The PDK used here is IHP SG13G2 with a modified .lib file: the timing, capacitance and power values were changed, while the .lef, .gds and wire RC files are unchanged. All results below are for the modified .lib, and differ from what the original PDK gives.

<file path="config.mk">
export PLATFORM = ihp-sg13g2
export DESIGN_NAME = dual_issue_fetch_flat
export DESIGN_NICKNAME = d
export VERILOG_FILES = /design/src/rtl/dual_issue_fetch_pkg.sv /design/src/rtl/dual_issue_fetch_if.sv /design/src/rtl/dual_issue_fetch_pair_hazard_check.sv /design/src/rtl/dual_issue_fetch.sv /design/src/flat_wrapper.sv
export SDC_FILE = /design/constraint.sdc
export NUM_CORES = 1
export LEC_CHECK = 0
export BUFFER_PORTS_ARGS = -buffer_cell sg13g2_buf_2
export CORE_MARGIN = 24
export CORE_UTILIZATION = 36
export DETAILED_ROUTE_END_ITERATION = 16
export GPL_ROUTABILITY_DRIVEN = 0
export GPL_TIMING_DRIVEN = 0
export LIB_FILES = /design/modified/sg13g2_stdcell_typ_1p20V_25C.lib
export SLEW_MARGIN = 0
export SYNTH_ARGS = -nofsm -noshare
export SYNTH_HDL_FRONTEND = slang
export SYNTH_SLANG_ARGS = --single-unit
export TNS_END_PERCENT = 30
</file>
<file path="constraint.sdc">
create_clock -name clk -period 3.25 [get_ports clk]
set_input_delay 0.975 -clock clk [delete_from_list [all_inputs] [get_ports clk]]
set_output_delay 0.975 -clock clk [all_outputs]
set_load 0.005 [all_outputs]
</file>
<file path="src/rtl/dual_issue_fetch_pkg.sv">
// Shared decode constants and FSM encoding for the dual-issue fetch/pairing stage.
// The optional DUAL_ISSUE_MEM_SPLIT_EN macro is consumed by pair_hazard_check.
package dual_issue_fetch_pkg;

    localparam logic [5:0] OP_RTYPE = 6'd0;
    localparam logic [5:0] OP_J     = 6'd2;
    localparam logic [5:0] OP_JAL   = 6'd3;
    localparam logic [5:0] OP_BEQ   = 6'd4;
    localparam logic [5:0] OP_BNE   = 6'd5;
    localparam logic [5:0] OP_ADDI  = 6'd8;
    localparam logic [5:0] OP_ADDIU = 6'd9;
    localparam logic [5:0] OP_SLTI  = 6'd10;
    localparam logic [5:0] OP_ANDI  = 6'd12;
    localparam logic [5:0] OP_ORI   = 6'd13;
    localparam logic [5:0] OP_LUI   = 6'd15;
    localparam logic [5:0] OP_LW    = 6'd35;
    localparam logic [5:0] OP_SW    = 6'd43;

    localparam logic [5:0] FUNCT_JR = 6'd8;

    typedef enum logic {
        PAIR   = 1'b0,
        SECOND = 1'b1
    } state_t;

    function automatic logic is_mem_op(input logic [5:0] op);
        return (op == OP_LW) || (op == OP_SW);
    endfunction

endpackage

</file>
<file path="src/rtl/dual_issue_fetch_if.sv">
// Bus between the fetch/pairing stage and its surroundings: instruction memory,
// the two execution pipes and the execute-stage redirect/stall controls.
interface dual_issue_fetch_if;

    logic        stall;
    logic        redirect_valid;
    logic [31:0] redirect_pc;
    logic [31:0] a_fetch_instr;
    logic [31:0] b_fetch_instr;
    logic [31:0] a_pc;
    logic [31:0] b_pc;
    logic [31:0] a_issue_instr;
    logic        a_issue_valid;
    logic [31:0] b_issue_instr;
    logic        b_issue_valid;
    logic        split;

    modport master (
        input  stall, redirect_valid, redirect_pc, a_fetch_instr, b_fetch_instr,
        output a_pc, b_pc, a_issue_instr, a_issue_valid, b_issue_instr, b_issue_valid, split
    );

    modport slave (
        output stall, redirect_valid, redirect_pc, a_fetch_instr, b_fetch_instr,
        input  a_pc, b_pc, a_issue_instr, a_issue_valid, b_issue_instr, b_issue_valid, split
    );

endinterface

</file>
<file path="src/rtl/dual_issue_fetch_pair_hazard_check.sv">
// Combinational pairing check: does instruction B depend on A, or is A control flow?
// With DUAL_ISSUE_MEM_SPLIT_EN defined, two memory ops also count as a conflict.
module pair_hazard_check
    import dual_issue_fetch_pkg::*;
(
    input  logic [31:0] a_instr,
    input  logic [31:0] b_instr,
    output logic        conflict
);

    logic [5:0] a_op_s;
    logic [5:0] b_op_s;
    logic [4:0] a_dest_s;
    logic       a_has_dest_s;
    logic       b_rt_src_s;
    logic       a_ctrl_s;
    logic       mem_pair_s;

    assign a_op_s = a_instr[31:26];
    assign b_op_s = b_instr[31:26];

    // Destination register written by A; $0 writes are architecturally dead.
    always_comb begin
        a_dest_s     = 5'd0;
        a_has_dest_s = 1'b0;
        case (a_op_s)
            OP_RTYPE: begin
                a_dest_s     = a_instr[15:11];
                a_has_dest_s = (a_instr[15:11] != 5'd0);
            end
            OP_ADDI, OP_ADDIU, OP_SLTI, OP_ANDI, OP_ORI, OP_LUI, OP_LW: begin
                a_dest_s     = a_instr[20:16];
                a_has_dest_s = (a_instr[20:16] != 5'd0);
            end
            default: begin
                a_dest_s     = 5'd0;
                a_has_dest_s = 1'b0;
            end
        endcase
    end

    // Whether B reads rt in addition to rs.
    always_comb begin
        b_rt_src_s = 1'b0;
        case (b_op_s)
            OP_RTYPE, OP_BEQ, OP_BNE, OP_SW: b_rt_src_s = 1'b1;
            default:                         b_rt_src_s = 1'b0;
        endcase
    end

    // Control-flow classification of A.
    always_comb begin
        a_ctrl_s = 1'b0;
        case (a_op_s)
            OP_J, OP_JAL, OP_BEQ, OP_BNE: a_ctrl_s = 1'b1;
            OP_RTYPE:                     a_ctrl_s = (a_instr[5:0] == FUNCT_JR);
            default:                      a_ctrl_s = 1'b0;
        endcase
    end

`ifdef DUAL_ISSUE_MEM_SPLIT_EN
    assign mem_pair_s = is_mem_op(a_op_s) && is_mem_op(b_op_s);
`else
    assign mem_pair_s = 1'b0;
`endif

    assign conflict = a_ctrl_s
                   || mem_pair_s
                   || (a_has_dest_s && (a_dest_s == b_instr[25:21]))
                   || (a_has_dest_s && b_rt_src_s && (a_dest_s == b_instr[20:16]));

endmodule

</file>
<file path="src/rtl/dual_issue_fetch.sv">
// Dual-issue fetch and pairing stage: owns the fetch PC and issues the pair at
// pc/pc+4 together, or over two cycles on conflict (see pair_hazard_check).
module dual_issue_fetch
    import dual_issue_fetch_pkg::*;
#(
    parameter logic [31:0] RESET_PC = 32'h0000_0000
) (
    input  logic                  clk,
    input  logic                  rst,
    dual_issue_fetch_if.master    bus
);

    state_t      state_r;
    logic [31:0] pc_r;
    logic [31:0] a_instr_r;
    logic [31:0] b_instr_r;
    logic        a_valid_r;
    logic        b_valid_r;
    logic        conflict_s;

    pair_hazard_check u_hazard (
        .a_instr  (bus.a_fetch_instr),
        .b_instr  (bus.b_fetch_instr),
        .conflict (conflict_s)
    );

    // Fetch PC, pairing FSM and issue registers; priority rst > redirect > stall.
    always_ff @(posedge clk) begin
        if (rst) begin
            pc_r      <= RESET_PC;
            state_r   <= PAIR;
            a_instr_r <= 32'd0;
            b_instr_r <= 32'd0;
            a_valid_r <= 1'b0;
            b_valid_r <= 1'b0;
        end else if (bus.redirect_valid) begin
            pc_r      <= {bus.redirect_pc[31:2], 2'b00};
            state_r   <= PAIR;
            a_valid_r <= 1'b0;
            b_valid_r <= 1'b0;
        end else if (!bus.stall) begin
            case (state_r)
                PAIR: begin
                    a_instr_r <= bus.a_fetch_instr;
                    a_valid_r <= 1'b1;
                    if (conflict_s) begin
                        b_valid_r <= 1'b0;
                        state_r   <= SECOND;
                    end else begin
                        b_instr_r <= bus.b_fetch_instr;
                        b_valid_r <= 1'b1;
                        pc_r      <= pc_r + 32'd8;
                    end
                end
                SECOND: begin
                    b_instr_r <= bus.b_fetch_instr;
                    b_valid_r <= 1'b1;
                    a_valid_r <= 1'b0;
                    pc_r      <= pc_r + 32'd8;
                    state_r   <= PAIR;
                end
                default: begin
                    state_r   <= PAIR;
                    a_valid_r <= 1'b0;
                    b_valid_r <= 1'b0;
                end
            endcase
        end else begin
            state_r <= state_r;
        end
    end

    assign bus.a_pc          = pc_r;
    assign bus.b_pc          = pc_r + 32'd4;
    assign bus.a_issue_instr = a_instr_r;
    assign bus.b_issue_instr = b_instr_r;
    assign bus.a_issue_valid = a_valid_r;
    assign bus.b_issue_valid = b_valid_r;
    assign bus.split         = (state_r == SECOND);

endmodule

</file>
<file path="src/flat_wrapper.sv">
// flat-port wrapper written by rule: the top's interface ports become plain ports
module dual_issue_fetch_flat import dual_issue_fetch_pkg::*;
#(
    parameter logic [31:0] RESET_PC = 32'h0000_0000
)
  (clk, rst, bus_stall, bus_redirect_valid, bus_redirect_pc, bus_a_fetch_instr, bus_b_fetch_instr, bus_a_pc, bus_b_pc, bus_a_issue_instr, bus_a_issue_valid, bus_b_issue_instr, bus_b_issue_valid, bus_split);
  dual_issue_fetch_if bus_i ();
  input  logic clk;
  input  logic rst;
  input wire logic [$bits(bus_i.stall)-1:0] bus_stall;
  input wire logic [$bits(bus_i.redirect_valid)-1:0] bus_redirect_valid;
  input wire logic [$bits(bus_i.redirect_pc)-1:0] bus_redirect_pc;
  input wire logic [$bits(bus_i.a_fetch_instr)-1:0] bus_a_fetch_instr;
  input wire logic [$bits(bus_i.b_fetch_instr)-1:0] bus_b_fetch_instr;
  output wire logic [$bits(bus_i.a_pc)-1:0] bus_a_pc;
  output wire logic [$bits(bus_i.b_pc)-1:0] bus_b_pc;
  output wire logic [$bits(bus_i.a_issue_instr)-1:0] bus_a_issue_instr;
  output wire logic [$bits(bus_i.a_issue_valid)-1:0] bus_a_issue_valid;
  output wire logic [$bits(bus_i.b_issue_instr)-1:0] bus_b_issue_instr;
  output wire logic [$bits(bus_i.b_issue_valid)-1:0] bus_b_issue_valid;
  output wire logic [$bits(bus_i.split)-1:0] bus_split;
  assign bus_i.stall = bus_stall;
  assign bus_i.redirect_valid = bus_redirect_valid;
  assign bus_i.redirect_pc = bus_redirect_pc;
  assign bus_i.a_fetch_instr = bus_a_fetch_instr;
  assign bus_i.b_fetch_instr = bus_b_fetch_instr;
  assign bus_a_pc = bus_i.a_pc;
  assign bus_b_pc = bus_i.b_pc;
  assign bus_a_issue_instr = bus_i.a_issue_instr;
  assign bus_a_issue_valid = bus_i.a_issue_valid;
  assign bus_b_issue_instr = bus_i.b_issue_instr;
  assign bus_b_issue_valid = bus_i.b_issue_valid;
  assign bus_split = bus_i.split;
  dual_issue_fetch #(.RESET_PC(RESET_PC)) u_core (.clk(clk), .rst(rst), .bus(bus_i));
endmodule
</file>
<file path="ihp-sg13g2_excerpts/config.mk">
# From ihp-sg13g2/config.mk (excerpt)
# The design's config.mk overrides what is set with ?=.
export DONT_USE_CELLS += \
sg13g2_lgcp_1 \
sg13g2_sighold \
sg13g2_slgcp_1 \
sg13g2_dfrbp_2
export IO_PLACER_V ?= Metal2
export IO_PLACER_H ?= Metal3
export CORE_MARGIN ?= 17.5
export PLACE_DENSITY ?= 0.65
export MIN_ROUTING_LAYER    ?= Metal2
export MAX_ROUTING_LAYER    ?= Metal5
</file>
<file path="ihp-sg13g2_excerpts/tech.lef">
# From ihp-sg13g2/lef/sg13g2_tech.lef (excerpt)
LAYER Metal1
  TYPE ROUTING ;
  DIRECTION HORIZONTAL ;
  PITCH 0.42 ;
  WIDTH 0.16 ;
END Metal1
LAYER Metal2
  TYPE ROUTING ;
  DIRECTION VERTICAL ;
  PITCH 0.48 ;
  WIDTH 0.20 ;
END Metal2
LAYER Metal3
  TYPE ROUTING ;
  DIRECTION HORIZONTAL ;
  PITCH 0.42 ;
  WIDTH 0.20 ;
END Metal3
LAYER Metal4
  TYPE ROUTING ;
  DIRECTION VERTICAL ;
  PITCH 0.48 ;
  WIDTH 0.20 ;
END Metal4
LAYER Metal5
  TYPE ROUTING ;
  DIRECTION HORIZONTAL ;
  PITCH 0.42 ;
  WIDTH 0.20 ;
END Metal5
# From ihp-sg13g2/lef/sg13g2_stdcell.lef (excerpt)
SITE CoreSite
  CLASS CORE ;
  SIZE 0.48 BY 3.78 ;
END CoreSite
</file>
<file path="ihp-sg13g2_excerpts/setRC.tcl">
# From ihp-sg13g2/setRC.tcl (excerpt)
# kohm/um and pF/um, for estimates until the routed wires are extracted.
set_layer_rc -layer Metal2 -resistance 2.53519E-03 -capacitance 1.69121E-04
set_layer_rc -layer Metal3 -resistance 1.54329E-03 -capacitance 1.82832E-04
set_layer_rc -layer Metal4 -resistance 6.31424E-04 -capacitance 1.66454E-04
set_layer_rc -layer Metal5 -resistance 6.84051E-04 -capacitance 8.57431E-05
set_wire_rc -signal -resistance 2.07259E-03 -capacitance 1.73072E-04
set_wire_rc -clock -resistance 2.48603E-03 -capacitance 1.44812E-04
</file>
<file path="ihp-sg13g2_excerpts/modified/cells.lib">
/* modified .lib (not the original values) */
/* An excerpt, not the whole library; the values are the modified ones that the flow read. It holds,
   for a selection of cell families, the type with the most instances after synthesis of run 1. Some
   cells of the worst setup path after layout of run 1 are included. Some of that path's arcs have
   their delay table, with only the index points near the path's slews and loads. Where several
   tables fit an arc's edges, the slowest sets its delay; tables that set no delay on this path are
   left out. Further tables are examples, with their first few index points only. Other cells,
   attributes and tables are omitted. */
/* /design/modified/sg13g2_stdcell_typ_1p20V_25C.lib (modified) */
library (sg13g2_stdcell_typ_1p20V_25C) {
  delay_model : table_lookup;
  capacitive_load_unit (1,pf);
  leakage_power_unit : "1pW";
  time_unit : "1ns";
  voltage_unit : "1V";
  nom_voltage : 1.2;
  power_lut_template (POWER_7x7ds1) {
    variable_1 : input_transition_time;
    variable_2 : total_output_net_capacitance;
  }
  lu_table_template (TIMING_DELAY_7x7ds1) {
    variable_1 : input_net_transition;
    variable_2 : total_output_net_capacitance;
  }
  power_lut_template (passive_POWER_7x1ds1) {
    variable_1 : input_transition_time;
  }
  cell (sg13g2_a21oi_1) {
    area : 9.072;
    cell_leakage_power : 215.217;
    pin (Y) {
      direction : "output";
      function : "!((A1*A2)+B1)";
      max_capacitance : 0.3;
      timing () {
        related_pin : "A1";
        timing_sense : negative_unate;
        timing_type : combinational;
        cell_rise (TIMING_DELAY_7x7ds1) {
          index_1 ("0.0186, 0.0966");
          index_2 ("0.001, 0.0234, 0.039");
          values ( \
            "0.03659, 0.139388, 0.209614", \
            "0.0566653, 0.164706, 0.235263" \
          );
        }
      }
    }
    pin (A1) {
      direction : "input";
      capacitance : 0.00277281;
    }
    pin (A2) {
      direction : "input";
      capacitance : 0.00280553;
    }
    pin (B1) {
      direction : "input";
      capacitance : 0.00264803;
    }
  }
  cell (sg13g2_and4_1) {
    area : 14.5152;
    cell_leakage_power : 188.367;
    pin (X) {
      direction : "output";
      function : "(A*B*C*D)";
      max_capacitance : 0.3;
      timing () {
        related_pin : "C";
        timing_sense : positive_unate;
        timing_type : combinational;
        cell_rise (TIMING_DELAY_7x7ds1) {
          index_1 ("0.0186, 0.0966");
          index_2 ("0.001, 0.0234, 0.039");
          values ( \
            "0.17231, 0.277993, 0.335295", \
            "0.208261, 0.314311, 0.372019" \
          );
        }
      }
    }
    pin (A) {
      direction : "input";
      capacitance : 0.00246456;
    }
    pin (B) {
      direction : "input";
      capacitance : 0.00259562;
    }
    pin (C) {
      direction : "input";
      capacitance : 0.00259084;
    }
    pin (D) {
      direction : "input";
      capacitance : 0.00259912;
    }
  }
  cell (sg13g2_buf_1) {
    area : 7.2576;
    cell_leakage_power : 124.658;
    pin (X) {
      direction : "output";
      function : "A";
      max_capacitance : 0.3;
    }
    pin (A) {
      direction : "input";
      capacitance : 0.00217285;
    }
  }
  cell (sg13g2_buf_2) {
    area : 9.072;
    pin (X) {
      direction : "output";
      function : "A";
      max_capacitance : 0.6;
      timing () {
        related_pin : "A";
        timing_sense : positive_unate;
        timing_type : combinational;
        cell_fall (TIMING_DELAY_7x7ds1) {
          index_1 ("0.0966, 0.174, 0.3294, 0.6408");
          index_2 ("0.001, 0.0468");
          values ( \
            "0.113875, 0.187374", \
            "0.141783, 0.217511", \
            "0.181156, 0.262451", \
            "0.234432, 0.325908" \
          );
        }
      }
    }
    pin (A) {
      direction : "input";
      capacitance : 0.00251449;
    }
  }
  cell (sg13g2_buf_8) {
    area : 23.5872;
    pin (X) {
      direction : "output";
      function : "A";
      max_capacitance : 2.4;
      timing () {
        related_pin : "A";
        timing_sense : positive_unate;
        timing_type : combinational;
        cell_rise (TIMING_DELAY_7x7ds1) {
          index_1 ("0.0186, 0.0966");
          index_2 ("0.001, 0.1872");
          values ( \
            "0.0653684, 0.150592", \
            "0.109604, 0.196203" \
          );
        }
      }
    }
    pin (A) {
      direction : "input";
      capacitance : 0.00822315;
    }
  }
  cell (sg13g2_dfrbpq_1) {
    area : 48.9888;
    cell_leakage_power : 837.246;
    pin (Q) {
      direction : "output";
      function : "IQ";
      max_capacitance : 0.3;
      timing () {
        related_pin : "CLK";
        timing_sense : non_unate;
        timing_type : rising_edge;
        cell_rise (TIMING_DELAY_7x7ds1) {
          index_1 ("0.0186, 0.0966, 0.174");
          index_2 ("0.001, 0.0234");
          values ( \
            "0.14537, 0.206047", \
            "0.180311, 0.241523", \
            "0.204183, 0.265283" \
          );
        }
      }
    }
    pin (CLK) {
      direction : "input";
      capacitance : 0.00279738;
      internal_power () {
        rise_power (passive_POWER_7x1ds1) {
          index_1 ("0.0186, 0.0966");
          values ( \
            "0.0193319, 0.0186559" \
          );
        }
      }
    }
    pin (D) {
      direction : "input";
      capacitance : 0.00143382;
    }
    pin (RESET_B) {
      direction : "input";
      capacitance : 0.00513753;
    }
    ff (IQ,IQN) {
      clear : "RESET_B'";
      clocked_on : "CLK";
      next_state : "D";
    }
  }
  cell (sg13g2_inv_1) {
    area : 5.4432;
    cell_leakage_power : 62.3732;
    pin (Y) {
      direction : "output";
      function : "!(A)";
      max_capacitance : 0.3;
      timing () {
        related_pin : "A";
        timing_sense : negative_unate;
        timing_type : combinational;
        cell_rise (TIMING_DELAY_7x7ds1) {
          index_1 ("0.0186, 0.0966");
          index_2 ("0.001, 0.0234");
          values ( \
            "0.0183026, 0.0755582", \
            "0.0354517, 0.113367" \
          );
        }
      }
    }
    pin (A) {
      direction : "input";
      capacitance : 0.00367034;
    }
  }
  cell (sg13g2_mux2_1) {
    area : 18.144;
    cell_leakage_power : 472.971;
    pin (X) {
      direction : "output";
      function : "(!S*A0)+(S*A1)";
      max_capacitance : 0.3;
      timing () {
        related_pin : "A0";
        timing_sense : positive_unate;
        timing_type : combinational;
        cell_rise (TIMING_DELAY_7x7ds1) {
          index_1 ("0.0186, 0.0966, 0.174");
          index_2 ("0.001, 0.0234");
          values ( \
            "0.087094, 0.164946", \
            "0.126244, 0.204463", \
            "0.152886, 0.232089" \
          );
        }
      }
    }
    pin (A0) {
      direction : "input";
      capacitance : 0.00308641;
    }
    pin (A1) {
      direction : "input";
      capacitance : 0.00320192;
    }
    pin (S) {
      direction : "input";
      capacitance : 0.00560584;
    }
  }
  cell (sg13g2_nand2_1) {
    area : 7.2576;
    cell_leakage_power : 79.6207;
    pin (Y) {
      direction : "output";
      function : "!(A*B)";
      max_capacitance : 0.3;
      internal_power () {
        related_pin : "B";
        rise_power (POWER_7x7ds1) {
          index_1 ("0.0186, 0.0966, 0.174");
          index_2 ("0.001, 0.0234");
          values ( \
            "0.00243605, 0.0026203", \
            "0.00224554, 0.0024503", \
            "0.00239083, 0.00237329" \
          );
        }
      }
    }
    pin (A) {
      direction : "input";
      capacitance : 0.00279935;
    }
    pin (B) {
      direction : "input";
      capacitance : 0.00288878;
    }
  }
  cell (sg13g2_nand2_2) {
    area : 10.8864;
    pin (Y) {
      direction : "output";
      function : "!(A*B)";
      max_capacitance : 0.6;
      timing () {
        related_pin : "B";
        timing_sense : negative_unate;
        timing_type : combinational;
        cell_fall (TIMING_DELAY_7x7ds1) {
          index_1 ("0.0186, 0.0966, 0.174");
          index_2 ("0.001, 0.0468, 0.078");
          values ( \
            "0.0415894, 0.165149, 0.247599", \
            "0.0711208, 0.21099, 0.294328", \
            "0.0877006, 0.250112, 0.337225" \
          );
        }
      }
    }
    pin (A) {
      direction : "input";
      capacitance : 0.00542387;
    }
    pin (B) {
      direction : "input";
      capacitance : 0.00554174;
    }
  }
  cell (sg13g2_nor2_2) {
    area : 10.8864;
    pin (Y) {
      direction : "output";
      function : "!(A+B)";
      max_capacitance : 0.3;
      timing () {
        related_pin : "B";
        timing_sense : negative_unate;
        timing_type : combinational;
        cell_rise (TIMING_DELAY_7x7ds1) {
          index_1 ("0.0186, 0.0966, 0.174, 0.3294");
          index_2 ("0.001, 0.0234");
          values ( \
            "0.0313715, 0.10031", \
            "0.0521007, 0.134574", \
            "0.0627675, 0.163229", \
            "0.0775603, 0.207047" \
          );
        }
      }
    }
    pin (A) {
      direction : "input";
      capacitance : 0.00649972;
    }
    pin (B) {
      direction : "input";
      capacitance : 0.00627684;
    }
  }
  cell (sg13g2_nor2b_1) {
    area : 9.072;
    cell_leakage_power : 152.402;
    pin (Y) {
      direction : "output";
      function : "!(A+!B_N)";
      max_capacitance : 0.3;
      internal_power () {
        related_pin : "B_N";
        rise_power (POWER_7x7ds1) {
          index_1 ("0.0186, 0.0966");
          index_2 ("0.001, 0.0234, 0.039");
          values ( \
            "0.00550096, 0.00571183, 0.00569678", \
            "0.00537535, 0.00564527, 0.00576338" \
          );
        }
      }
    }
    pin (A) {
      direction : "input";
      capacitance : 0.0032743;
    }
    pin (B_N) {
      direction : "input";
      capacitance : 0.00253784;
    }
  }
  cell (sg13g2_o21ai_1) {
    area : 9.072;
    cell_leakage_power : 135.505;
    pin (Y) {
      direction : "output";
      function : "!((A1+A2)*B1)";
      max_capacitance : 0.3;
      timing () {
        related_pin : "A1";
        timing_sense : negative_unate;
        timing_type : combinational;
        cell_rise (TIMING_DELAY_7x7ds1) {
          index_1 ("0.0186, 0.0966, 0.174");
          index_2 ("0.001, 0.0234");
          values ( \
            "0.0521364, 0.174429", \
            "0.0743717, 0.199705", \
            "0.0888295, 0.221337" \
          );
        }
      }
    }
    pin (A1) {
      direction : "input";
      capacitance : 0.00320297;
    }
    pin (A2) {
      direction : "input";
      capacitance : 0.00317357;
    }
    pin (B1) {
      direction : "input";
      capacitance : 0.00304915;
    }
  }
  cell (sg13g2_or2_1) {
    area : 9.072;
    cell_leakage_power : 120.64;
    pin (X) {
      direction : "output";
      function : "(A+B)";
      max_capacitance : 0.3;
      timing () {
        related_pin : "A";
        timing_sense : positive_unate;
        timing_type : combinational;
        cell_rise (TIMING_DELAY_7x7ds1) {
          index_1 ("0.0186, 0.0966, 0.174");
          index_2 ("0.001, 0.0234, 0.039");
          values ( \
            "0.072713, 0.15782, 0.213848", \
            "0.120654, 0.206436, 0.262533", \
            "0.151571, 0.238475, 0.294519" \
          );
        }
      }
    }
    pin (A) {
      direction : "input";
      capacitance : 0.00274031;
    }
    pin (B) {
      direction : "input";
      capacitance : 0.0025498;
    }
  }
  cell (sg13g2_tiehi) {
    area : 7.2576;
    cell_leakage_power : 105.1;
    pin (L_HI) {
      direction : "output";
      function : "1";
    }
  }
  cell (sg13g2_xnor2_1) {
    area : 14.5152;
    cell_leakage_power : 270.726;
    pin (Y) {
      direction : "output";
      function : "!(A^B)";
      max_capacitance : 0.3;
      timing () {
        related_pin : "A";
        timing_sense : positive_unate;
        timing_type : combinational;
        when : "B";
        cell_rise (TIMING_DELAY_7x7ds1) {
          index_1 ("0.0186, 0.0966, 0.174");
          index_2 ("0.001, 0.0234, 0.039");
          values ( \
            "0.094073, 0.181765, 0.237569", \
            "0.134044, 0.223006, 0.279085", \
            "0.161385, 0.251781, 0.308077" \
          );
        }
      }
    }
    pin (A) {
      direction : "input";
      capacitance : 0.00522826;
    }
    pin (B) {
      direction : "input";
      capacitance : 0.00473213;
    }
  }
}
</file>
Results with the modified .lib:
# == Cells and area after synthesis of run 1, for the excerpt's cell types ==
# synth_cell_usage
cell,count,area_um2
nand2_1,99,718.5
dfrbpq_1,97,4751.9
nor2b_1,72,653.2
a21oi_1,69,626.0
buf_1,56,406.4
mux2_1,36,653.2
xnor2_1,21,304.8
and4_1,17,246.8
o21ai_1,16,145.2
inv_1,16,87.1
or2_1,11,99.8
buf_8,8,188.7
buf_2,8,72.6
nor2_2,3,32.7
nand2_2,1,10.9
tiehi,1,7.3
other types (20),225,2360.4
total,756,11365.3

# == Slew, load and delay along the final worst setup path of run 1 ==
# Loads are pin plus wire capacitance. Wire resistance can move a delay away from a plain table lookup.
# layout_launch
kind,register -> output
launch_clock_arrival_ns,0.3501
# layout_path_arcs
cell,arc,edges,wire_delay_in_ns,in_slew_ns,load_cap_pF,arc_delay_ns,out_arrival_ns
dfrbpq_1,CLK to Q,rise to rise,0.0000,0.0363,0.0144,0.1895,0.5396
buf_8,A to X,rise to rise,0.0001,0.0621,0.0287,0.1027,0.6425
and2_1,B to X,rise to rise,0.0003,0.0338,0.0065,0.1191,0.7619
and4_1,C to X,rise to rise,0.0000,0.0494,0.0126,0.2414,1.0033
nand4_1,B to Y,rise to fall,0.0002,0.0948,0.0125,0.2371,1.2406
nor2_2,B to Y,fall to rise,0.0002,0.2167,0.0152,0.1356,1.3764
buf_1,A to X,rise to rise,0.0002,0.1121,0.0080,0.1261,1.5026
nand2_2,B to Y,rise to fall,0.0001,0.0513,0.0317,0.1410,1.6437
buf_2,A to X,fall to fall,0.0003,0.1989,0.0090,0.1615,1.8054
nor2_2,B to Y,fall to rise,0.0001,0.0392,0.0102,0.0667,1.8722
xnor2_1,A to Y,rise to rise,0.0001,0.0704,0.0078,0.1473,2.0197
buf_2,A to X,rise to rise,0.0001,0.1244,0.0094,0.1350,2.1548
# layout_path_end
arrival_ns,2.1549
required_ns,2.2750
slack_ns,0.1201

Results with the modified .lib:
==> run metrics, run 1 <==
status=complete, but fails checks; failing checks=max-fanout violations; all-layer global routing usage=0.0910; vias per inst=approximately 5.7; vias in the first global route=6729; Overall Power=between 4 and 5 mW; Metal3 Use GR=0.150; sequential element share of the synthesized area=0.418; Synth Cell Area=roughly 11000 um2; prevailing post-synth register cell=dfrbpq_1; CP Data Required Time=about 2.3 ns; cell-by-cell trace of the critical path=buf_8, and2_1, and4_1, nand4_1, nor2_2, buf_1, nand2_2, buf_2, nor2_2, xnor2_1, buf_2; antenna fix cells=0; drt total wl=between 30000 and 40000 um; FP Rows=between 40 and 50; Synth area leader=dfrbpq_1; Starting DRT DRC Count=around 390; CP bufs+invs=4; Least-Margin Pin Slew=approximately 0.34 ns; Tap Cells=0; total gr overflow=0; final instance area=~15000 um2; Max FO, Critical Path=6; Root Driver=buf_8; GR Util Metal4=0; Slew headroom=0.863; Synth area leaders=dfrbpq_1 42%, nand2_1 6.3%, mux2_1 5.7%; Crit. End Element=primary output; DRC=0; dpl ws=-0.413 ns; dpl hpwl=~29000 um; later-pin clock latency in the skew report=approximately 0.35 ns; P per Cell Area=a little over 300 nW/um2; global-route wire length before repair=slightly above 50000 um; Longest Clk Path Bufs=2; syn_area_per_cell=~15 um2; Fin Hold WS=between 0.2 and 0.3 ns; Cell variety after synth=36; Antenna Nets Post-Route=0; critical path class=reg2out; RSZ-0062 raised after global routing=yes; area delta synth->final=35.8%; hold crit path type=reg2reg; largest net degree at the start of global routing=17; dpl cell area=~14000 um2; setup ws final=roughly 0.12 ns; CP delay by family, top=simple AND/OR/NAND/NOR gates; skew final=around 0.0017 ns; clock sinks=a little under 100; Die Height=between 200 and 250 um; Mapped Cells=between 700 and 800; H-tree levels=4; count of pins over their slew limit=0; core footprint=30900 um2; Inserted Clock Buffers=17; Leakage=between 1500 and 2000 nW; detailed-route via count=around 6.7k; Worst path max stage delay=0.24 ns; commonest cells in the netlist=99 x nand2_1, 97 x dfrbpq_1, 72 x nor2b_1; layout cell share with drive strength beyond 1=0.255; initial antenna violation count=0; Final setup viols=0; top-count cell post-synth=nand2_1; Max Cap Violations=0; Tcrit/Tclk final=0.963; clk slew on worst S/H paths=about 0.040 ns; Layout Nets=approximately 1.3k; Worst VDD drop=4130 uV; Die ar.=a little over 50000 um2; Startpoint Class=register; first-pass iteration count of the detailed router=4; wire per inst=between 30 and 40 um; min Tclk post-route=3.13 ns; Hold-fix buffers, CTS=0; share of the synthesized area in the top cell type=0.418; number of synthesized register bits=between 90 and 100; I/O pins=~230; GRT Metal2 Usage=0.222; max-fanout violation count=1; CTS tree=built; Crit-path slowest cell=and4_1; Yosys Warn Count=1; Fin. Hold Viols=0; grt peak-use layer=Metal2; Max Clk Rate=319 MHz; port bufs=~220; DIE WIDTH=about 230 um; worst path arrival time=2.15 ns; effective utilization at floorplan=0.368
worst paths after layout:
| path | startpoint | endpoint | slack [ns] | cells past startpoint |
|---|---|---|---|---|
| worst max-delay path | u_core.bus.a_pc[6]$_SDFFE_PP0P_ | bus_b_pc[29] | 0.12 | 11 |
| worst max register to register | u_core.bus.split$_SDFFE_PP0N_ | u_core.bus.b_issue_instr[13]$_SDFFE_PP0P_ | 0.98 | 13 |
| worst min-delay path | u_core.bus.a_issue_instr[7]$_SDFFE_PP0P_ | u_core.bus.a_issue_instr[7]$_SDFFE_PP0P_ | 0.28 | 2 |
| worst min register to register | u_core.bus.a_issue_instr[7]$_SDFFE_PP0P_ | u_core.bus.a_issue_instr[7]$_SDFFE_PP0P_ | 0.28 | 2 |
where the power goes:
group	switching [mW]	total, mW	internal (mW)
Clock	0.389	1.29	0.903
Sequential	0.0351	3.00	2.97
Combinational	0.213	0.446	0.232
Total	0.637	4.74	4.10
metal layers:
layer   wire length, um  vias to the layer above
Metal2            18100                     3085
Metal1                -                     3373
Metal3            16400                      203
Metal5                3                        -
Metal4             1070                        2
per-stage QoR:
stage                     instances  utilization  TNS, ns
after floorplan                 855            -        0
after global placement         1074        0.456        0
after detailed placement       1120        0.466   -12.74
after CTS                      1161        0.497  -0.0492
after global routing           1168        0.500   -0.323
final                          1168        0.500        0
layout make-up:
type | instances | area [um2]
fillers | 1911 | 15400
tie cells | 101 | 733
inverters | 16 | 87.1
flip-flops and latches | 97 | 4770
clock buffers | 32 | 885
multi-input cells | 565 | 5810
repair buffers | 288 | 2530
plain buffers | 69 | 621
placed cells by master (no fill, tap or decap), drive strengths merged:
cell	count
nand3b	4
or2	11
o21ai	16
a21o	13
nand2b	3
nor3	12
nor2	35
nand2	100
xnor2	21
nand4	8
a221oi	6
nor2b	72
mux2	36
inv	16
and2	10
a22oi	4
nand3	60
xor2	15
buf	389
and3	17
tiehi	97
or3	4
dfrbpq	97
a21oi	69
tielo	4
nor4	30
or4	2
and4	17
flip-flops by register name, indices dropped and copies added, names as in the netlist:
signal	cells
u_core.bus.b_issue_valid	1
u_core.bus.a_issue_valid	1
u_core.bus.a_issue_instr	32
u_core.bus.b_issue_instr	32
u_core.bus.a_pc	30
u_core.bus.split	1
timing repair:
action	in CTS	in global routing
pin swaps	11	13
gates cloned	0	0
resized for setup	6	17
setup buffers	12	13
setup endpoints to repair	30	45
worst reg2reg max path: cells and delay by family (launching register included):
kind	cells	stage delay, ns
multiplexers	1	0.19
AO/OA/AOI/OAI	2	0.18
buffers and inverters	6	0.86
AND/OR/NAND/NOR	4	0.76
flip-flops	1	0.16
kinds of logic after synthesis:
family / after synthesis / share of synthesized area
buf+inv: 92 / 0.0715
other cells: 2 / 0.00128
compound gates: 108 / 0.0939
xor+xnor: 36 / 0.0460
simple gates: 385 / 0.312
mux: 36 / 0.0575
flops: 97 / 0.418
No activity file was read; power rests on OpenSTA's default activity.
==> run 2, diff against run 1 <==
==> constraint.sdc (replaced) <==
create_clock -name clk -period 4.05 [get_ports clk]
set_input_delay 1.215 -clock clk [delete_from_list [all_inputs] [get_ports clk]]
set_output_delay 1.215 -clock clk [all_outputs]
set_load 0.005 [all_outputs]
Results with the modified .lib:
==> run metrics, run 2 (synthesis results as in run 1) <==
initial antenna violation count=0 (unchanged); terminus of the critical flop-to-flop path=u_core.bus.b_issue_instr[13]$_SDFFE_PP0P_; critical path class=reg2out; clk slew on worst S/H paths=0.04 ns (about the same); Hold-fix buffers, CTS=0 (unchanged); failing checks=max-fanout violations; Least-Margin Pin Slew=0.344 ns (+0.000216 ns); FP Rows=46 (unchanged); P per Cell Area=249 nW/um2 (-19%); hold crit path type=reg2reg; all-layer global routing usage=0.0904 (-0.000661); Tap Cells=0 (unchanged); source of the worst register-to-register timing path=u_core.bus.split$_SDFFE_PP0N_; CTS tree=built; dpl ws=0.147 ns (+0.560 ns); largest net degree at the start of global routing=17 (unchanged); Non-Filler Instances=1153 (-1.3%); wire per inst=30.5 um (+0.18%); FF-to-FF setup slack=1.69 ns (+0.71 ns); RSZ-0062 raised after global routing=no; Die ar.=50900 um2 (unchanged); layout cell share with drive strength beyond 1=0.242 (-0.0132); Tcrit/Tclk final=0.938; Util after Layout=0.495 (-0.00435); Inserted Clock Buffers=17 (unchanged); drt total wl=35200 um (-1.1%); number of fill cells=1911 (unchanged); Layout Nets=1240 (-1.2%); DRC=0 (unchanged); Die Height=226 um (unchanged); area delta synth->final=34.6%; Final setup viols=0 (unchanged); first-pass iteration count of the detailed router=4 (unchanged); Worst VDD drop=3310 uV (-20%); antenna fix cells=0 (unchanged); later-pin clock latency in the skew report=0.35 ns (about the same); Startpoint Class=register; dpl hpwl=29000 um (unchanged); Root Driver=buf_8; commonest non-fill, non-tap cells in the layout=243 x buf_2, 102 x buf_1, 99 x nand2_1, 97 x dfrbpq_1, 97 x tiehi; Crit. End Element=primary output; total placed cells including tap cells=1120 (unchanged); vias per inst=5.67 (-0.52%); setup ws final=0.250 ns (+0.130 ns); Setup Total Neg Slack=0 ns (unchanged); Max Cap Violations=0 (unchanged); global-route wire length before repair=50900 um (-0.80%); Antenna Nets Post-Route=0 (unchanged); Max FO, Critical Path=7 (+1); worst reg2reg path depth=13 (unchanged); Leakage=1790 nW (+0.96%); status=complete, but fails checks; CP Data Required Time=2.83 ns (+0.56 ns); I/O pins=231 (unchanged); final instance area=15300 um2 (-0.87%); detailed-route via count=6543 (-1.8%); core footprint=30900 um2 (unchanged); min Tclk post-route=around 3.8 ns; most common cell after layout, fill and taps aside=buf_2; total gr overflow=0 (unchanged); DIE WIDTH=226 um (unchanged); Hold EP=u_core.bus.a_issue_instr[7]$_SDFFE_PP0P_; Fin. Hold Viols=0 (unchanged); clock sinks=97 (unchanged); Longest Clk Path Bufs=2 (unchanged); worst path arrival time=2.58 ns (+0.43 ns); port bufs=219 (unchanged); count of pins over their slew limit=0 (unchanged); Slew headroom=0.863 (about the same); effective utilization at floorplan=0.368 (unchanged); Starting DRT DRC Count=358 (-7.7%); skew final=0.00219 ns (+0.000499 ns); Worst Min Path Start=u_core.bus.a_issue_instr[7]$_SDFFE_PP0P_; Max Clk Rate=roughly 260 MHz; H-tree levels=4 (unchanged); max-fanout violation count=1 (unchanged); hold path depth=2 (unchanged); dpl cell area=14400 um2 (unchanged); vias in the first global route=6683 (-0.68%)
-- run 2: routing by layer --
metal   wire length, um  share of wire  GRT usage  up-vias
Metal5                0              0          0        -
Metal4             1150          0.033          0        0
Metal3            16300           0.46      0.149      176
Metal2            17700           0.50      0.220     3022
Metal1                -              -          -     3345
-- run 2: worst max path at each step --
stage	startpoint	end	cells past startpoint	slack, ns
after floorplan	bus_a_fetch_instr[31]	u_core.bus.b_issue_instr[0]$_SDFFE_PP0P_	13	0.99
after global placement	bus_a_fetch_instr[31]	u_core.bus.b_issue_instr[15]$_SDFFE_PP0P_	14	0.60
after detailed placement	bus_a_fetch_instr[26]	u_core.bus.b_issue_instr[13]$_SDFFE_PP0P_	15	0.15
after CTS	u_core.bus.a_pc[4]$_SDFFE_PP0P_	bus_b_pc[31]	11	0.19
after global routing	u_core.bus.a_pc[4]$_SDFFE_PP0P_	bus_b_pc[31]	12	0.09
final	u_core.bus.a_pc[4]$_SDFFE_PP0P_	bus_b_pc[31]	12	0.25
-- run 2: repair_timing --
action,CTS,global route
endpoints found under the setup margin,0,1
gates resized for setup,0,0
setup buffers,0,1
-- run 2: final cells by class --
type | instances | area, um2 | area share
flip-flops and latches | 97 | 4750 | 0.311
tie cells | 101 | 733 | 0.0479
clock buffers | 32 | 885 | 0.0579
repair buffers | 266 | 2330 | 0.152
inverters | 16 | 87.1 | 0.00569
plain buffers | 76 | 726 | 0.0474
multi-input cells | 565 | 5790 | 0.378
-- run 2: report_power, final --
group	switching, mW	total, mW	internal (mW)
sequential	0.0243	2.40	2.38
clock	0.312	1.04	0.725
combinational	0.174	0.364	0.190
-- run 2: stage by stage --
| stage | hold WS (ns) | power (mW) |
|---|---|---|
| 5_1_grt | 0.290 | 3.89 |
| 6_report | 0.275 | 3.80 |
| 2_1_floorplan | 0.262 | 2.62 |
| 3_3_place_gp | 0.265 | 2.77 |
| 4_1_cts | 0.280 | 3.82 |
| 3_5_place_dp | 0.270 | 2.79 |
-- run 2: worst max-delay path, cell delays in order (launching register included) --
cell and delay (ns):
dfrbpq_1 0.19, buf_8 0.11, and3_2 0.18, and4_1 0.23, buf_8 0.11, nand4_1 0.31, nor2_2 0.23, nand4_1 0.16
buf_2 0.15, nor2_2 0.12, nand3_1 0.15, xnor2_1 0.17, buf_2 0.11
